**config.mk**
```make
export PLATFORM = asap7
export DESIGN_NAME = ts4231_config_sequencer
export DESIGN_NICKNAME = d
export VERILOG_FILES = /design/src/rtl/ts4231_config_sequencer.sv
export SDC_FILE = /design/constraint.sdc
export NUM_CORES = 1
export LEC_CHECK = 0
export ABC_AREA = 1
export BUFFER_PORTS_ARGS = -buffer_cell BUFx2_ASAP7_75t_R
export CORE_ASPECT_RATIO = 0.7
export CORE_MARGIN = 1.2
export CORE_UTILIZATION = 44
export CORNER = TC
export CTS_CLUSTER_DIAMETER = 20
export DETAILED_ROUTE_END_ITERATION = 6
export GPL_TIMING_DRIVEN = 1
export SLEW_MARGIN = 20
export SYNTH_ARGS = -nofsm -noshare
export SYNTH_HDL_FRONTEND = slang
export SYNTH_SLANG_ARGS = --single-unit
export TNS_END_PERCENT = 100
```
**constraint.sdc**
```tcl
# times in ps, capacitances in fF
create_clock -name clk -period 695 [get_ports clk]
set_input_delay 139 -clock clk [delete_from_list [all_inputs] [get_ports clk]]
set_output_delay 139 -clock clk [all_outputs]
set_load 1 [all_outputs]
```
**src/rtl/ts4231_config_sequencer.sv**
```systemverilog
// ts4231_config_sequencer
// Power-up configuration controller for one TS4231 light-to-digital sensor.
// It waits for the sensor to report light (state S3, both pads high), then
// bit-bangs a 15-bit configuration word over the bidirectional D/E pads.
// Afterwards it puts the sensor into watch mode and hands the pads back to
// the darkroom decoder.
//
// Optional feature macro: TS4231_READBACK_VERIFY_EN
//   When defined, the word is read back after each write and compared.
//   A mismatch retries the write up to MAX_RETRIES times.
//   When undefined, there is no readback state and retry_cnt is tied to 0.
//
// Ports
//   clk        in   system clock
//   reset      in   synchronous, active-high reset
//   start      in   1-cycle pulse, accepted only while idle (busy=0)
//   cfg_word   in   15-bit configuration word, captured on the accepted start
//   d_i, e_i   in   asynchronous pad inputs, 2-flop synchronised
//   d_o, d_oe  out  D pad drive value / output enable
//   e_o, e_oe  out  E pad drive value / output enable
//   busy       out  high from the accepted start until done or error
//   done       out  1-cycle pulse once the sensor is in watch mode
//   error      out  sticky failure flag, cleared by reset or the next start
//   retry_cnt  out  readback retries used in the current run
module ts4231_config_sequencer #(
    parameter int HALF_CYCLES    = 25,
    parameter int TIMEOUT_CYCLES = 50000000,
    parameter int MAX_RETRIES    = 3
) (
    input  logic        clk,
    input  logic        reset,
    input  logic        start,
    input  logic [14:0] cfg_word,
    input  logic        d_i,
    input  logic        e_i,
    output logic        d_o,
    output logic        d_oe,
    output logic        e_o,
    output logic        e_oe,
    output logic        busy,
    output logic        done,
    output logic        error,
    output logic [1:0]  retry_cnt
);

    localparam int HW = $clog2(HALF_CYCLES);
    localparam int TW = $clog2(TIMEOUT_CYCLES + 1);
    localparam logic [HW-1:0] PH_LAST = HW'(HALF_CYCLES - 1);
    localparam logic [TW-1:0] TO_LAST = TW'(TIMEOUT_CYCLES - 1);

    localparam logic [2:0] S_IDLE  = 3'd0;
    localparam logic [2:0] S_WAIT  = 3'd1;
    localparam logic [2:0] S_START = 3'd2;
    localparam logic [2:0] S_SHIFT = 3'd3;
    localparam logic [2:0] S_STOP  = 3'd4;
    localparam logic [2:0] S_WATCH = 3'd5;
    localparam logic [2:0] S_DONE  = 3'd6;
`ifdef TS4231_READBACK_VERIFY_EN
    localparam logic [2:0] S_RBSHIFT = 3'd7;
`endif

    if (MAX_RETRIES > 3) begin : g_chk_retries
        $error("MAX_RETRIES exceeds the range of retry_cnt");
    end
    if (HALF_CYCLES < 2) begin : g_chk_half
        $error("HALF_CYCLES must be at least 2");
    end

    logic [2:0]    state_q, state_d;
    logic [1:0]    ph_q, ph_d;
    logic [HW-1:0] tmr_q, tmr_d;
    logic [TW-1:0] wt_q, wt_d;
    logic [3:0]    bit_q, bit_d;
    logic [14:0]   cfg_q, cfg_d;
    logic          busy_q, busy_d, done_q, done_d, err_q, err_d;
    logic          d_s1, d_s2, e_s1, e_s2;
    logic          phase_end, light;
`ifdef TS4231_READBACK_VERIFY_EN
    logic          rb_q, rb_d;
    logic [1:0]    retry_q, retry_d;
    logic [14:0]   shr_q, shr_d;
`endif

    assign phase_end = (tmr_q == PH_LAST);
    assign light     = e_s2 & d_s2;

    always_comb begin
        state_d = state_q;
        ph_d    = ph_q;
        bit_d   = bit_q;
        wt_d    = wt_q;
        tmr_d   = phase_end ? '0 : tmr_q + 1'b1;
        busy_d  = busy_q;
        done_d  = 1'b0;
        err_d   = err_q;
        cfg_d   = cfg_q;
`ifdef TS4231_READBACK_VERIFY_EN
        rb_d    = rb_q;
        retry_d = retry_q;
        shr_d   = shr_q;
`endif
        case (state_q)
            S_IDLE: begin
                tmr_d = '0;
                if (start) begin
                    state_d = S_WAIT;
                    busy_d  = 1'b1;
                    err_d   = 1'b0;
                    cfg_d   = cfg_word;
                    wt_d    = '0;
`ifdef TS4231_READBACK_VERIFY_EN
                    rb_d    = 1'b0;
                    retry_d = '0;
`endif
                end
            end
            // The phase timer doubles as the "light held" counter here.
            S_WAIT: begin
                if (light && phase_end) begin
                    state_d = S_START;
                    ph_d    = '0;
                end else if (wt_q == TO_LAST) begin
                    state_d = S_IDLE;
                    busy_d  = 1'b0;
                    err_d   = 1'b1;
                end else begin
                    wt_d  = wt_q + 1'b1;
                    tmr_d = light ? tmr_q + 1'b1 : '0;
                end
            end
            S_START: if (phase_end) begin
                if (ph_q == 2'd2) begin
                    ph_d  = '0;
                    bit_d = 4'd14;
`ifdef TS4231_READBACK_VERIFY_EN
                    state_d = rb_q ? S_RBSHIFT : S_SHIFT;
`else
                    state_d = S_SHIFT;
`endif
                end else begin
                    ph_d = ph_q + 1'b1;
                end
            end
            // Two phases per bit: data with E low, then E high.
            S_SHIFT: if (phase_end) begin
                if (ph_q == 2'd0) begin
                    ph_d = 2'd1;
                end else begin
                    ph_d = '0;
                    if (bit_q == 4'd0) state_d = S_STOP;
                    else               bit_d = bit_q - 1'b1;
                end
            end
`ifdef TS4231_READBACK_VERIFY_EN
            // Sensor drives D; sample it on the last cycle of the E-high phase.
            S_RBSHIFT: if (phase_end) begin
                if (ph_q == 2'd0) begin
                    ph_d = 2'd1;
                end else begin
                    ph_d  = '0;
                    shr_d = {shr_q[13:0], d_s2};
                    if (bit_q == 4'd0) state_d = S_STOP;
                    else               bit_d = bit_q - 1'b1;
                end
            end
`endif
            S_STOP: if (phase_end) begin
                if (ph_q == 2'd2) begin
                    ph_d = '0;
`ifdef TS4231_READBACK_VERIFY_EN
                    if (!rb_q) begin
                        state_d = S_START;
                        rb_d    = 1'b1;
                    end else begin
                        rb_d = 1'b0;
                        if (shr_q == cfg_q) begin
                            state_d = S_WATCH;
                        end else if (int'(retry_q) < MAX_RETRIES) begin
                            retry_d = retry_q + 1'b1;
                            state_d = S_START;
                        end else begin
                            state_d = S_IDLE;
                            busy_d  = 1'b0;
                            err_d   = 1'b1;
                        end
                    end
`else
                    state_d = S_WATCH;
`endif
                end else begin
                    ph_d = ph_q + 1'b1;
                end
            end
            S_WATCH: if (phase_end) begin
                if (ph_q == 2'd2) begin
                    ph_d    = '0;
                    state_d = S_DONE;
                    done_d  = 1'b1;
                end else begin
                    ph_d = ph_q + 1'b1;
                end
            end
            // Pads already released; busy stays high so a start here is ignored.
            S_DONE: begin
                state_d = S_IDLE;
                busy_d  = 1'b0;
            end
            default: state_d = S_IDLE;
        endcase
    end

    always_ff @(posedge clk) begin
        if (reset) begin
            state_q <= S_IDLE;
            ph_q    <= '0;
            tmr_q   <= '0;
            wt_q    <= '0;
            bit_q   <= '0;
            busy_q  <= 1'b0;
            done_q  <= 1'b0;
            err_q   <= 1'b0;
`ifdef TS4231_READBACK_VERIFY_EN
            rb_q    <= 1'b0;
            retry_q <= '0;
`endif
        end else begin
            state_q <= state_d;
            ph_q    <= ph_d;
            tmr_q   <= tmr_d;
            wt_q    <= wt_d;
            bit_q   <= bit_d;
            busy_q  <= busy_d;
            done_q  <= done_d;
            err_q   <= err_d;
`ifdef TS4231_READBACK_VERIFY_EN
            rb_q    <= rb_d;
            retry_q <= retry_d;
`endif
        end
    end

    // Pad synchronisers and data registers carry no reset.
    always_ff @(posedge clk) begin
        d_s1  <= d_i;
        d_s2  <= d_s1;
        e_s1  <= e_i;
        e_s2  <= e_s1;
        cfg_q <= cfg_d;
`ifdef TS4231_READBACK_VERIFY_EN
        shr_q <= shr_d;
`endif
    end

    // Pad levels are a pure decode of state and phase, so every transition
    // lands exactly on a phase boundary.
    always_comb begin
        d_o  = 1'b1;
        e_o  = 1'b1;
        d_oe = 1'b0;
        e_oe = 1'b0;
        case (state_q)
            S_START: begin
                d_oe = 1'b1; e_oe = 1'b1;
                d_o  = (ph_q == 2'd0);
                e_o  = (ph_q != 2'd2);
            end
            S_SHIFT: begin
                d_oe = 1'b1; e_oe = 1'b1;
                d_o  = cfg_q[bit_q];
                e_o  = ph_q[0];
            end
            S_STOP: begin
                d_oe = 1'b1; e_oe = 1'b1;
                d_o  = (ph_q == 2'd2);
                e_o  = (ph_q != 2'd0);
            end
            S_WATCH: begin
                d_oe = 1'b1; e_oe = 1'b1;
                d_o  = (ph_q != 2'd0);
                e_o  = (ph_q == 2'd2);
            end
`ifdef TS4231_READBACK_VERIFY_EN
            S_RBSHIFT: begin
                e_oe = 1'b1;
                e_o  = ph_q[0];
            end
`endif
            default: ;
        endcase
    end

    assign busy  = busy_q;
    assign done  = done_q;
    assign error = err_q;
`ifdef TS4231_READBACK_VERIFY_EN
    assign retry_cnt = retry_q;
`else
    assign retry_cnt = 2'b00;
`endif

endmodule

```
# ---- Yosys cells after proc, flatten, opt, wreduce, memory -nomap -nowiden
# Index checks and enable logic that the tools add are counted.
dict set report word_totals {
  ff_bits 62
  latch_bits 0
  mem_bits_rw 0
  romBits 0
  input_bits 20
  out_inout_bits 9
  wordCells 115
  mem_count 0
}
dict set report op_classes {
  add_sub_neg 4
  mul 0
  n_div 0
  magnitude_cmp 1
  eq_ne 27
  shifts 0
  muxes 48
  bitwise_logic 3
  reduce_logical 19
}
# cell n
set op_table {}
lappend op_table {{26-bit 2-to-1 mux} 3}
lappend op_table {{26-bit one-hot mux with 2 select lines} 1}
lappend op_table {{3-bit 2-to-1 mux} 12}
lappend op_table {{2-bit != test, second input constant} 16}
lappend op_table {{26-bit by 1-bit adder with 26-bit output, second input constant} 1}
lappend op_table {{26-bit == test, second input constant} 1}
lappend op_table {{4-bit 2-to-1 mux} 5}
lappend op_table {{5-bit 2-to-1 mux} 4}
lappend op_table {{3-bit one-hot mux with 6 select lines} 1}
lappend op_table {{4-bit AND reduction} 4}
lappend op_table {{11-bit AND reduction} 1}
lappend op_table {{1-bit 2-to-1 mux} 10}
lappend op_table {{5-bit one-hot mux with 2 select lines} 1}
lappend op_table {{3-bit == test, second input constant} 3}
lappend op_table {{2-bit 2-to-1 mux} 4}
lappend op_table {{1-bit one-hot mux with 4 select lines} 2}
lappend op_table {{4-bit one-hot mux with 2 select lines} 1}
lappend op_table {{3-bit by 2-bit == test with 1-bit output, second input constant} 2}
lappend op_table {{2-bit one-hot mux with 3 select lines} 1}
lappend op_table {{6-bit AND reduction} 1}
lappend op_table {{2-bit nonzero test} 3}
lappend op_table {{3-bit nonzero test} 2}
lappend op_table {{3-bit OR reduction} 2}
lappend op_table {{5-bit by 1-bit adder with 5-bit output, second input constant} 1}
lappend op_table {{19 further kinds} 20}

# ---- Depth between registers and ports, before layout
# Gate-level depths: netlist of the first run.
dict set report depth {
  word_depth 5
  depth_mapped 11
  depth_no_buf 10
}

# ---- Worst setup path before layout of the first run
# OpenSTA, ideal clock, no wires.
dict set report synth_timing {
  path_kind {register to output}
  start {reg state_q[1]}
  end {out e_o}
  t_arrival_ps 242.8
  t_required_ps 556.0
  setup_slack_ps 313.2
  path_stages_with_launch 8
  path_buffers 0
  cell_sequence {DFFHQNx1 > INVx2 > NOR2x1 > INVx1 > NAND2x1 > INVx1 > OR3x1 > AO21x1}
}
dict set report synth_between {
  elab_chain_len 2
  elab_cells_between_ends 5
  cone_classes {eq/ne: 4; mux: 1}
}
# element line
set synth_lines {}
lappend synth_lines {{start, declared} 69} ;# logic [2:0] state_q, state_d;
lappend synth_lines {{start signal, assigned} 227} ;# state_q <= state_d;
lappend synth_lines {{3-bit == test / 3-bit by 2-bit == test with 1-bit output (equally long branches)} 261} ;# case (state_q)
lappend synth_lines {{1-bit one-hot mux with 4 select lines *} 261}
lappend synth_lines {{end, declared} 38} ;# output logic e_o,
# Mark *: on every way between the ends. The rest lies on a longest branch, timed or not.

# ---- Worst setup path in the final report of the first run
dict set report layout_timing {
  start {reg state_q[2]}
  end {reg wt_q[15]}
}
dict set report layout_between {
  elab_chain_len 3
  elab_cells_between_ends 8
  cone_classes {eq/ne: 4; mux: 1; reduce/logical: 3}
}
# element line
set layout_lines {}
lappend layout_lines {{3-bit by 1-bit == test with 1-bit output / 3-bit zero test (equally long branches)} 102} ;# case (state_q)
lappend layout_lines {{2-bit != test (no line) / 2-bit nonzero test (equally long branches)} -}
lappend layout_lines {{4-bit AND reduction (no line)} -}
lappend layout_lines {{end signal, assigned} 230} ;# wt_q <= wt_d;
lappend layout_lines {{end, declared} 72} ;# logic [TW-1:0] wt_q, wt_d;
# Parallel ways exist; a longest one is shown, timed or not.
# A chain may end at the register's enable or synchronous reset.

==> impl_results.md, run 1 <==
- Detailed Place HPWL: 833 um
- Worst path most repeated cell: AOI21x1
- Power per standard cell area: 7350 mW/mm^2
- Overall routing resource usage: 6.88%
- Fraction of layout cells with a size suffix above 1: 21.3%
- Design Power: 0.474 mW
- Leakage power: 53.9 nW
- Post-synthesis adder-cell area fraction: 0%
- M4 wire length: 85 um
- Die W: 16.3 um
- Largest family of logic cells by synthesized area: simple AND/OR/NAND/NOR gates
- PortBufs: 26
- Worst reg2reg path depth: 8
- Reg area: 18.1 sq um
- Worst clock skew: 4.05 ps
- Yosys reg bits: 62
- Library cells used by synthesis: 33
- Clock slew at reported path FFs: 25 ps
- Synth warnings: 1
- Tmin final: 498 ps
- CP delay by family, top: buffers and inverters
- Crit path buffers/inverters: 2
- Period utilisation layout: 71.6%
- Final hold violations: 0
- Worst setup SP type: flop
- Vias: 4,009
- Crit. End Element: flop
- Nets: 537
- Ports: 29
- DR WL M3: 427 um
- Cts bufs inserted: 9
- Clk Latency, worst-skew pair: 63 ps
- Critical path arrival: 553 ps
- CTS tree: built
- Global placer's final weighted congestion: 0.560
- FFs w/ async S/R, synth: 0%
- Complex-gate fraction of the synthesized area: 21.7%
- Outcome: complete, no violations
- TritonRoute pass-1 iters: 2
- Max-slew violations: 0
- Syn Std Cell Area: 59.7 sq um
- Final WL: 1.08 mm
- RSZ-0062 raised after global routing: false
- Post-CTS Hold Fix Bufs: 0
- Sequential area share after synthesis: 30.3%
- Chip height: 12.1 um
- Core ar.: 131 sq um
- Wirelength per Cell: 1.83 um
- Reg2reg start: state_q[2]
- CP max-delay cell: DFFHQNx1
- Die ar.: 198 sq um
- Vias in the first global route: 3,571
- Number of fill cells: 718
- HP Start: e_s1
- Vias per cell: 6.77
- # Post-CTS Setup Buffers: 0
- XOR/XNOR share of the synthesized area: 3.49%
- Final setup TNS: 0 ps
- Clk buf depth: 2
- Max_cap viols: 0
- Fmax achieved: 2010 MHz
- First-pass GRT wire length: 1.75 mm
- Peak supply drop: 2170 uV
- Multi-input gate area: 36.6 sq um
- Reg2Reg Setup Slack: 197 ps
- Worst-path cell chain: NAND2x2, NOR2x2, INVx1, AOI21x1, OAI21x1, INVx2, NAND2x1, AOI21x1
- CP peak stage delay: 90 ps
- CTS sink cnt: 62
- Syn Area/Cell: 0.119 sq um
- M2 wire length: 547 um
- Root Buffer: BUFx4
- Initial Util: 45.7%
- # diodes: 0
- Synth Instances: 500
- Largest net degree at the start of global routing: 30
- Worst EP required: 750 ps
- Iter 0 DRT Violations: 62
- Drc violations: 0
- H-tree levels: 3
- Row Count: 35
- Final Setup Violations: 0
- Crit Path Max Fanout: 17
- Setup CP Type: flop to flop
- Relative slew slack: 40.8%
- Hold Path End: e_s2
- Total gr overflow: 0
- Post-DRT Antenna Nets: 0
- Post-CTS sizing: 0
- Hold Path Depth: 1
- Simple logic cell fraction of the synthesized area: 36.0%
- FF-to-FF End: wt_q[15]
- Area growth syn-to-layout: 8.11%
- Top_reg_cell synth: DFFHQNx1
- Worst slew pin tran: 189 ps
- Min-delay worst type: flop to flop
==> flip-flops by register name (all words and copies together), names as in the netlist <==
name and flops:
wt_q 26, cfg_q 15, tmr_q 5, bit_q 4, state_q 3, ph_q 2, busy 1, d_s1 1
d_s2 1, done 1, e_s1 1, e_s2 1, error 1
==> routing by layer <==
layer / vias up / GRT usage [%] / part of all wire (%)
M1: 1636 / - / -
M2: 2168 / 19.0 / 50
M3: 181 / 10.8 / 39
M4: 24 / 2.50 / 7.8
M5: 0 / 1.61 / 2.2
M6: 0 / 0 / 0
M7: - / 0 / 0
==> area by class of cell <==
| class | count | share of cell area, % |
|---|---|---|
| clock buffer | 13 | 3.77 |
| clock inverter | 3 | 0.429 |
| inverter | 62 | 4.29 |
| multi-input combinational | 351 | 56.7 |
| sequential | 62 | 28.0 |
| tap | 70 | 3.16 |
| tie | 2 | 0.136 |
| timing repair buffer | 29 | 3.53 |
==> cell usage in the layout, fill, tap and decap left out, types with 2 or more instances in the layout <==
master and count:
NAND2x1 92, DFFHQNx1 62, INVx1 58, NOR2x1 55, AOI21x1 47, BUFx2 26
OA21x2 23, OAI21x1 22, AND3x1 18, AND2x2 17, NAND3x1 14, AO21x1 14
XOR2x2 12, BUFx4 9, OR3x1 8, NOR3x1 8, INVx2 4, OA211x2 4
AND4x1 3, BUFx24 3, OAI22x1 2, NOR2x2 2, OR4x1 2, TIELOx1 2
INVx5 2, BUFx6f 2
==> through the flow <==
stage | area (sq um) | hold WS (ps) | setup WS [ps] | instances | utilization (%)
4_1_cts | 64.5 | 38.6 | 194 | 592 | 49.4
3_3_place_gp | 61.5 | 42.8 | 207 | 574 | 47.1
2_1_floorplan | 59.7 | 42.4 | 313 | 501 | -
5_1_grt | 64.5 | 39.3 | 169 | 592 | 49.4
6_report | 64.5 | 38.0 | 197 | 592 | 49.4
3_5_place_dp | 61.8 | 43.0 | 200 | 576 | 47.3
==> cell families (layout without fill, tap and decap cells) <==
logic type | after synthesis | count (layout)
XOR/XNOR | 13 | 13
AO/OA/AOI/OAI | 116 | 116
other | 1 | 2
flip-flops | 62 | 62
buffers and inverters | 86 | 107
AND/OR/NAND/NOR | 222 | 222
==> report_power, final <==
part	internal, mW	switching, mW
Clock	0.0744	0.0444
Combinational	0.0741	0.116
Sequential	0.143	0.0228
==> cells in the mapped netlist (2+ instances only) <==
library cell,number,area [sq um]
AOI21x1,47,5.48
OR4x1,2,0.204
NOR2x1,55,4.81
OA21x2,23,2.35
OA211x2,4,0.467
OAI22x1,2,0.292
BUFx6f,3,0.437
BUFx2,15,1.09
XOR2x2,12,1.92
DFFHQNx1,62,18.1
AND4x1,3,0.306
OAI21x1,22,2.57
NAND2x1,92,8.05
BUFx3,5,0.437
NOR3x1,8,1.28
INVx2,4,0.233
AO21x1,14,1.22
INVx1,58,2.54
NAND3x1,14,2.25
NOR2x2,2,0.292
OR3x1,8,0.700
AND3x1,18,1.57
AND2x2,17,1.49
==> worst max-delay path by stage <==
| stage | startpoint | end | slack [ps] | depth (start not counted) |
|---|---|---|---|---|
| finish | state_q[2] | wt_q[15] | 197 | 8 |
| global route | state_q[2] | wt_q[15] | 169 | 8 |
| CTS | state_q[2] | wt_q[15] | 194 | 8 |
| detailed placement | state_q[2] | wt_q[15] | 200 | 8 |
| global placement | state_q[2] | wt_q[15] | 207 | 8 |
| floorplan | state_q[1] | e_o | 313 | 7 |
(Power assumes the default switching activity.)
==> run 2, diff against run 1 <==
- PLACE_DENSITY: unset -> 0.65
- clock period: 695 -> 450 ps (I/O delays scaled with it)
==> run 2 against run 1 <==
- clock power up 36%
- non-clock buffer count up 3
- worst hold slack worse by 9.5 ps
- die area unchanged
- cell area down 0.18%
- final cell count up 0.51%
- total power up 51%
- largest cell class unchanged
==> impl_results.md, run 2 (synthesized netlist as in run 1, its figures left out) <==
- Outcome: complete, no violations
- Vias per cell: 6.62 (-2.2%)
- Area growth syn-to-layout: 7.92%
- Cts bufs inserted: 9 (unchanged)
- PortBufs: 26 (unchanged)
- Post-route insts no fill: 595 (+0.51%)
- Core ar.: 131 sq um (unchanged)
- Register bank with the most flops: wt_q
- Ports: 29 (unchanged)
- # diodes: 0 (unchanged)
- Fraction of layout cells with a size suffix above 1: 22.1% (+0.83 points)
- Most used routing layer: M2
- Crit Path Max Fanout: 5 (-12)
- Initial Util: 45.7% (unchanged)
- Row Count: 35 (unchanged)
- Worst setup SP type: flop
- Most frequent cells in the layout: NAND2x1, DFFHQNx1, INVx1
- Die W: 16.3 um (unchanged)
- Total gr overflow: 0 (unchanged)
- Max-slew violations: 0 (unchanged)
- Clock slew at reported path FFs: 22 ps (-3 ps)
- Die ar.: 198 sq um (unchanged)
- Detailed Place HPWL: 816 um (-2.0%)
- Tmin final: 428 ps
- Worst clock skew: 4.49 ps (+0.436 ps)
- Post-DRT Antenna Nets: 0 (unchanged)
- H-tree levels: 3 (unchanged)
- Vias: 3,940 (-1.7%)
- Iter 0 DRT Violations: 66 (+6.5%)
- Min-delay worst type: input pin to flop
- Drc violations: 0 (unchanged)
- CTS tree: built
- PnR worst setup slack: 21.6 ps (-176 ps)
- Post-placement setup slack: 73.8 ps (-126 ps)
- Chip height: 12.1 um (unchanged)
- Most common cell after layout, fill and taps aside: NAND2x1
- Max_cap viols: 0 (unchanged)
- Vias in the first global route: 3,690 (+3.3%)
- Relative slew slack: 58.6% (+18 points)
- Placed cells: 579 (+0.52%)
- GR Util M2: 17.9% (-1.1 points)
- Final setup TNS: 0 ps (unchanged)
- Clk buf depth: 2 (unchanged)
- Final instance area: 64.4 sq um (-0.18%)
- Largest net degree at the start of global routing: 29 (-3.3%)
- Final Util: 49.3% (-0.089 points)
- Hold Slack: 28.6 ps (-9.45 ps)
- Fmax achieved: 2330 MHz
- Design Power: 0.716 mW (+51%)
- Wirelength per Cell: 1.78 um (-2.6%)
- Leakage power: 53.7 nW (-0.44%)
- Area post-placement: 62.0 sq um (+0.33%)
- First-pass GRT wire length: 1.75 mm (unchanged)
- Critical path arrival: 338 ps (-215 ps)
- Nets: 540 (+0.56%)
- Final hold violations: 0 (unchanged)
- GR Layer Usage M4: 2.24% (-0.26 points)
- Root Buffer: BUFx4
- Final WL: 1.06 mm (-2.1%)
- M3 usage: 11.5% (+0.75 points)
- CTS sink cnt: 62 (unchanged)
- Clk Latency, worst-skew pair: 62 ps (about the same)
- RSZ-0062 raised after global routing: false
- Period utilisation layout: 95.2%
- TritonRoute pass-1 iters: 6 (+4)
- Top Registers: wt_q (26), cfg_q (15), tmr_q (5)
- Power per standard cell area: 11,100 mW/mm^2 (+51%)
- # Post-CTS Setup Buffers: 0 (unchanged)
- Worst slew pin tran: 133 ps (-56.8 ps)
- Crit. End Element: output port
- Number of fill cells: 661 (-7.9%)
- Global placer's final weighted congestion: 0.556 (-0.71%)
- Peak supply drop: 3530 uV (+63%)
- Setup CP Type: flop to output port
- Overall routing resource usage: 6.77% (-0.11 points)
- Final Setup Violations: 0 (unchanged)
- Largest register FFs: 26 (unchanged)
- Worst EP required: 360 ps (-390 ps)
run 2: metal layers:
| layer | vias up | wire length [um] | share of wire, % |
|---|---|---|---|
| M1 | 1642 | - | - |
| M2 | 2110 | 499 | 47 |
| M3 | 162 | 454 | 43 |
| M4 | 26 | 88 | 8.3 |
| M5 | 0 | 19 | 1.8 |
| M6 | 0 | 0 | 0 |
| M7 | - | 0 | 0 |
run 2: report_power, final:
part | internal, mW | total [mW] | switching, mW
Combinational | 0.117 | 0.298 | 0.181
Sequential | 0.221 | 0.256 | 0.0351
Clock | 0.0939 | 0.162 | 0.0684
Total | 0.431 | 0.716 | 0.284
run 2: final timing paths:
path | from | to | slack, ps | cells past startpoint
worst max-delay path | state_q[1] | e_o | 22 | 8
worst min-delay path | d_i | d_s1 | 29 | 1
worst max register to register | state_q[2] | wt_q[13] | 76 | 8
worst min register to register | d_s1 | d_s2 | 43 | 1
run 2: repair_timing:
action,4_1_cts,5_1_grt
setup endpoints to repair,0,1
hold buffers,0,0
gates resized for setup,0,2
run 2: cell type report:
class	instances	area, sq um	area share, %
sequential	62	18.1	28.1
clock buffer	12	2.00	3.10
timing repair buffer	32	2.48	3.85
clock inverter	4	0.365	0.566
inverter	62	2.77	4.30
multi-input combinational	351	36.6	56.8
tap	70	2.04	3.17
tie	2	0.0875	0.136
run 2: critical path: stages (launching register included):
cell	delay, ps
DFFHQNx2	73
INVx2	25
NOR2x1	30
INVx1	25
NAND2x1	31
INVx1	20
OR3x1	31
AO21x1	22
BUFx2	19
==> run 3, diff against run 2 <==
- CORE_ASPECT_RATIO: 0.7 -> 1.2
==> run 3 against run 2 <==
- register-to-register slack got worse by 3 ps
- total power fell by 5.6%
- via count increased by 0.20%
- utilization fell by 0.41 points
- largest cell class unchanged
- global-route usage rose by 0.41 points
- clock skew increased by 0.50 ps
==> impl_results.md, run 3 (synthesized netlist as in run 1, its figures left out) <==
- Setup CP Type: flop to output port
- Worst EP required: 360 ps (about the same)
- TritonRoute pass-1 iters: 4 (-2)
- Peak supply drop: 3770 uV (+6.8%)
- Final hold violations: 0 (unchanged)
- Min-delay worst type: input pin to flop
- Sw frac: 41.2% (+1.5 points)
- Period utilisation layout: 94.9% (-0.26 points)
- Pint: 0.397 mW (-7.9%)
- Row Count: 46 (+31%)
- Vias: 3,948 (+0.20%)
- Final WL: 1.10 mm (+3.2%)
- Tmin final: 427 ps (-1.18 ps)
- Die ar.: 198 sq um (-0.33%)
- Area post-placement: 62.6 sq um (+0.89%)
- Largest register FFs: 26 (unchanged)
- Power per standard cell area: 10,500 mW/mm^2 (-5.4%)
- Overall routing resource usage: 7.18% (+0.41 points)
- Fraction of layout cells with a size suffix above 1: 21.8% (-0.34 points)
- Core ar.: 131 sq um (+0.62%)
- Max_cap viols: 0 (unchanged)
- Chip height: 15.2 um (+25%)
- Cts bufs inserted: 9 (unchanged)
- DR WL M3: 587 um (+29%)
- Global placer's final weighted congestion: 0.560 (+0.81%)
- Initial Util: 45.4% (-0.28 points)
- Clock Power Share: 18.2% (-4.5 points)
- Vias per cell: 6.41 (-3.2%)
- Clk Latency, worst-skew pair: 63 ps (about the same)
- Iter 0 DRT Violations: 55 (-17%)
- Top Registers: wt_q (26), cfg_q (15), tmr_q (5)
- Final Setup Violations: 0 (unchanged)
- Final setup TNS: 0 ps (unchanged)
- Wirelength per Cell: 1.78 um (-0.31%)
- Ports: 29 (unchanged)
- Total gr overflow: 0 (unchanged)
- Crit Path Max Fanout: 7 (+2)
- Root Buffer: BUFx4
- Reg power frac: 37.8% (+2.1 points)
- Leakage power: 52.2 nW (-2.6%)
- Relative slew slack: 56.8% (-1.8 points)
- Die W: 13.0 um (-20%)
- Worst setup SP type: flop
- Nets: 539 (-0.19%)
- Combinational power share: 44.0% (+2.4 points)
- PortBufs: 26 (unchanged)
- Fmax achieved: 2340 MHz (+0.28%)
- Final Util: 48.9% (-0.41 points)
- Crit. End Element: output port
- Hold Slack: 27.2 ps (-1.41 ps)
- Worst slew pin tran: 138 ps (+5.64 ps)
- Outcome: complete, no violations
- Register bank with the most flops: wt_q
- Area growth syn-to-layout: 7.70%
- Clock slew at reported path FFs: 22 ps (about the same)
- Critical path arrival: 337 ps (about the same)
- M2 wire length: 414 um (-17%)
- Final instance area: 64.3 sq um (-0.20%)
- CTS tree: built
- Drc violations: 0 (unchanged)
- Max-slew violations: 0 (unchanged)
- Most common cell after layout, fill and taps aside: NAND2x1
- Number of fill cells: 714 (+8.0%)
- Sw power: 0.279 mW (-2.0%)
- CTS sink cnt: 62 (unchanged)
- Worst clock skew: 4.99 ps (+0.502 ps)
- Post-DRT Antenna Nets: 0 (unchanged)
- RSZ-0062 raised after global routing: false
- Largest net degree at the start of global routing: 31 (+6.9%)
- Detailed Place HPWL: 815 um (about the same)
- H-tree levels: 3 (unchanged)
- # diodes: 0 (unchanged)
- Most frequent cells in the layout: NAND2x1, DFFHQNx1, INVx1
- Vias in the first global route: 3,890 (+5.4%)
- M4 wire length: 64 um (-27%)
- First-pass GRT wire length: 1.81 mm (+3.4%)
- Clk buf depth: 2 (unchanged)
run 3: path summary, 6_finish.rpt:
| path | startpoint | to | slack, ps | cells past startpoint |
|---|---|---|---|---|
| max | state_q[2] | e_o | 23 | 7 |
| min | e_i | e_s1 | 27 | 1 |
| max reg2reg | state_q[2] | wt_q[15] | 73 | 9 |
| min reg2reg | d_s1 | d_s2 | 43 | 1 |
run 3: per-layer routing:
metal	track usage (%)	up-vias	share of wire [%]
M4	1.94	25	5.8
M6	0	0	0
M3	15.8	140	54
M2	14.7	2143	38
M7	0	-	0
M1	-	1640	-
M5	2.08	0	2.6
run 3: timing repair:
item,CTS,global route
hold buffers,0,0
gates resized for setup,0,1
setup buffers,0,0
setup endpoints to repair,0,1
run 3: per-stage QoR:
step,power (mW),worst slack (ps),std cells
finish,0.676,22.7,616
global route,0.701,2.92,616
CTS,0.679,13.7,616
detailed placement,0.560,83.3,600
global placement,0.557,87.9,600
floorplan,0.541,117,501
run 3: power groups by stage:
stage | sequential, mW | combinational [mW] | clock, mW
2_1_floorplan | 0.251 | 0.290 | 0
3_3_place_gp | 0.262 | 0.295 | 0
3_5_place_dp | 0.262 | 0.298 | 0
4_1_cts | 0.255 | 0.298 | 0.126
5_1_grt | 0.258 | 0.313 | 0.130
6_report | 0.255 | 0.297 | 0.123
run 3: layout make-up:
cell class	count	area (sq um)	area share, %
multi-input cells	351	36.6	56.9
flip-flops and latches	62	18.1	28.2
inverters	62	2.77	4.31
well taps	92	2.68	4.17
repair buffers	31	2.39	3.72
clock buffers	14	1.55	2.40
clock inverters	2	0.146	0.227
tie cells	2	0.0875	0.136
run 3: critical path: stages (launching register included):
cell and delay (ps):
DFFHQNx1 89, NOR2x1 41, INVx1 24, NAND2x1 29, INVx1 19, OR3x1 31
AO21x1 22, BUFx2 20
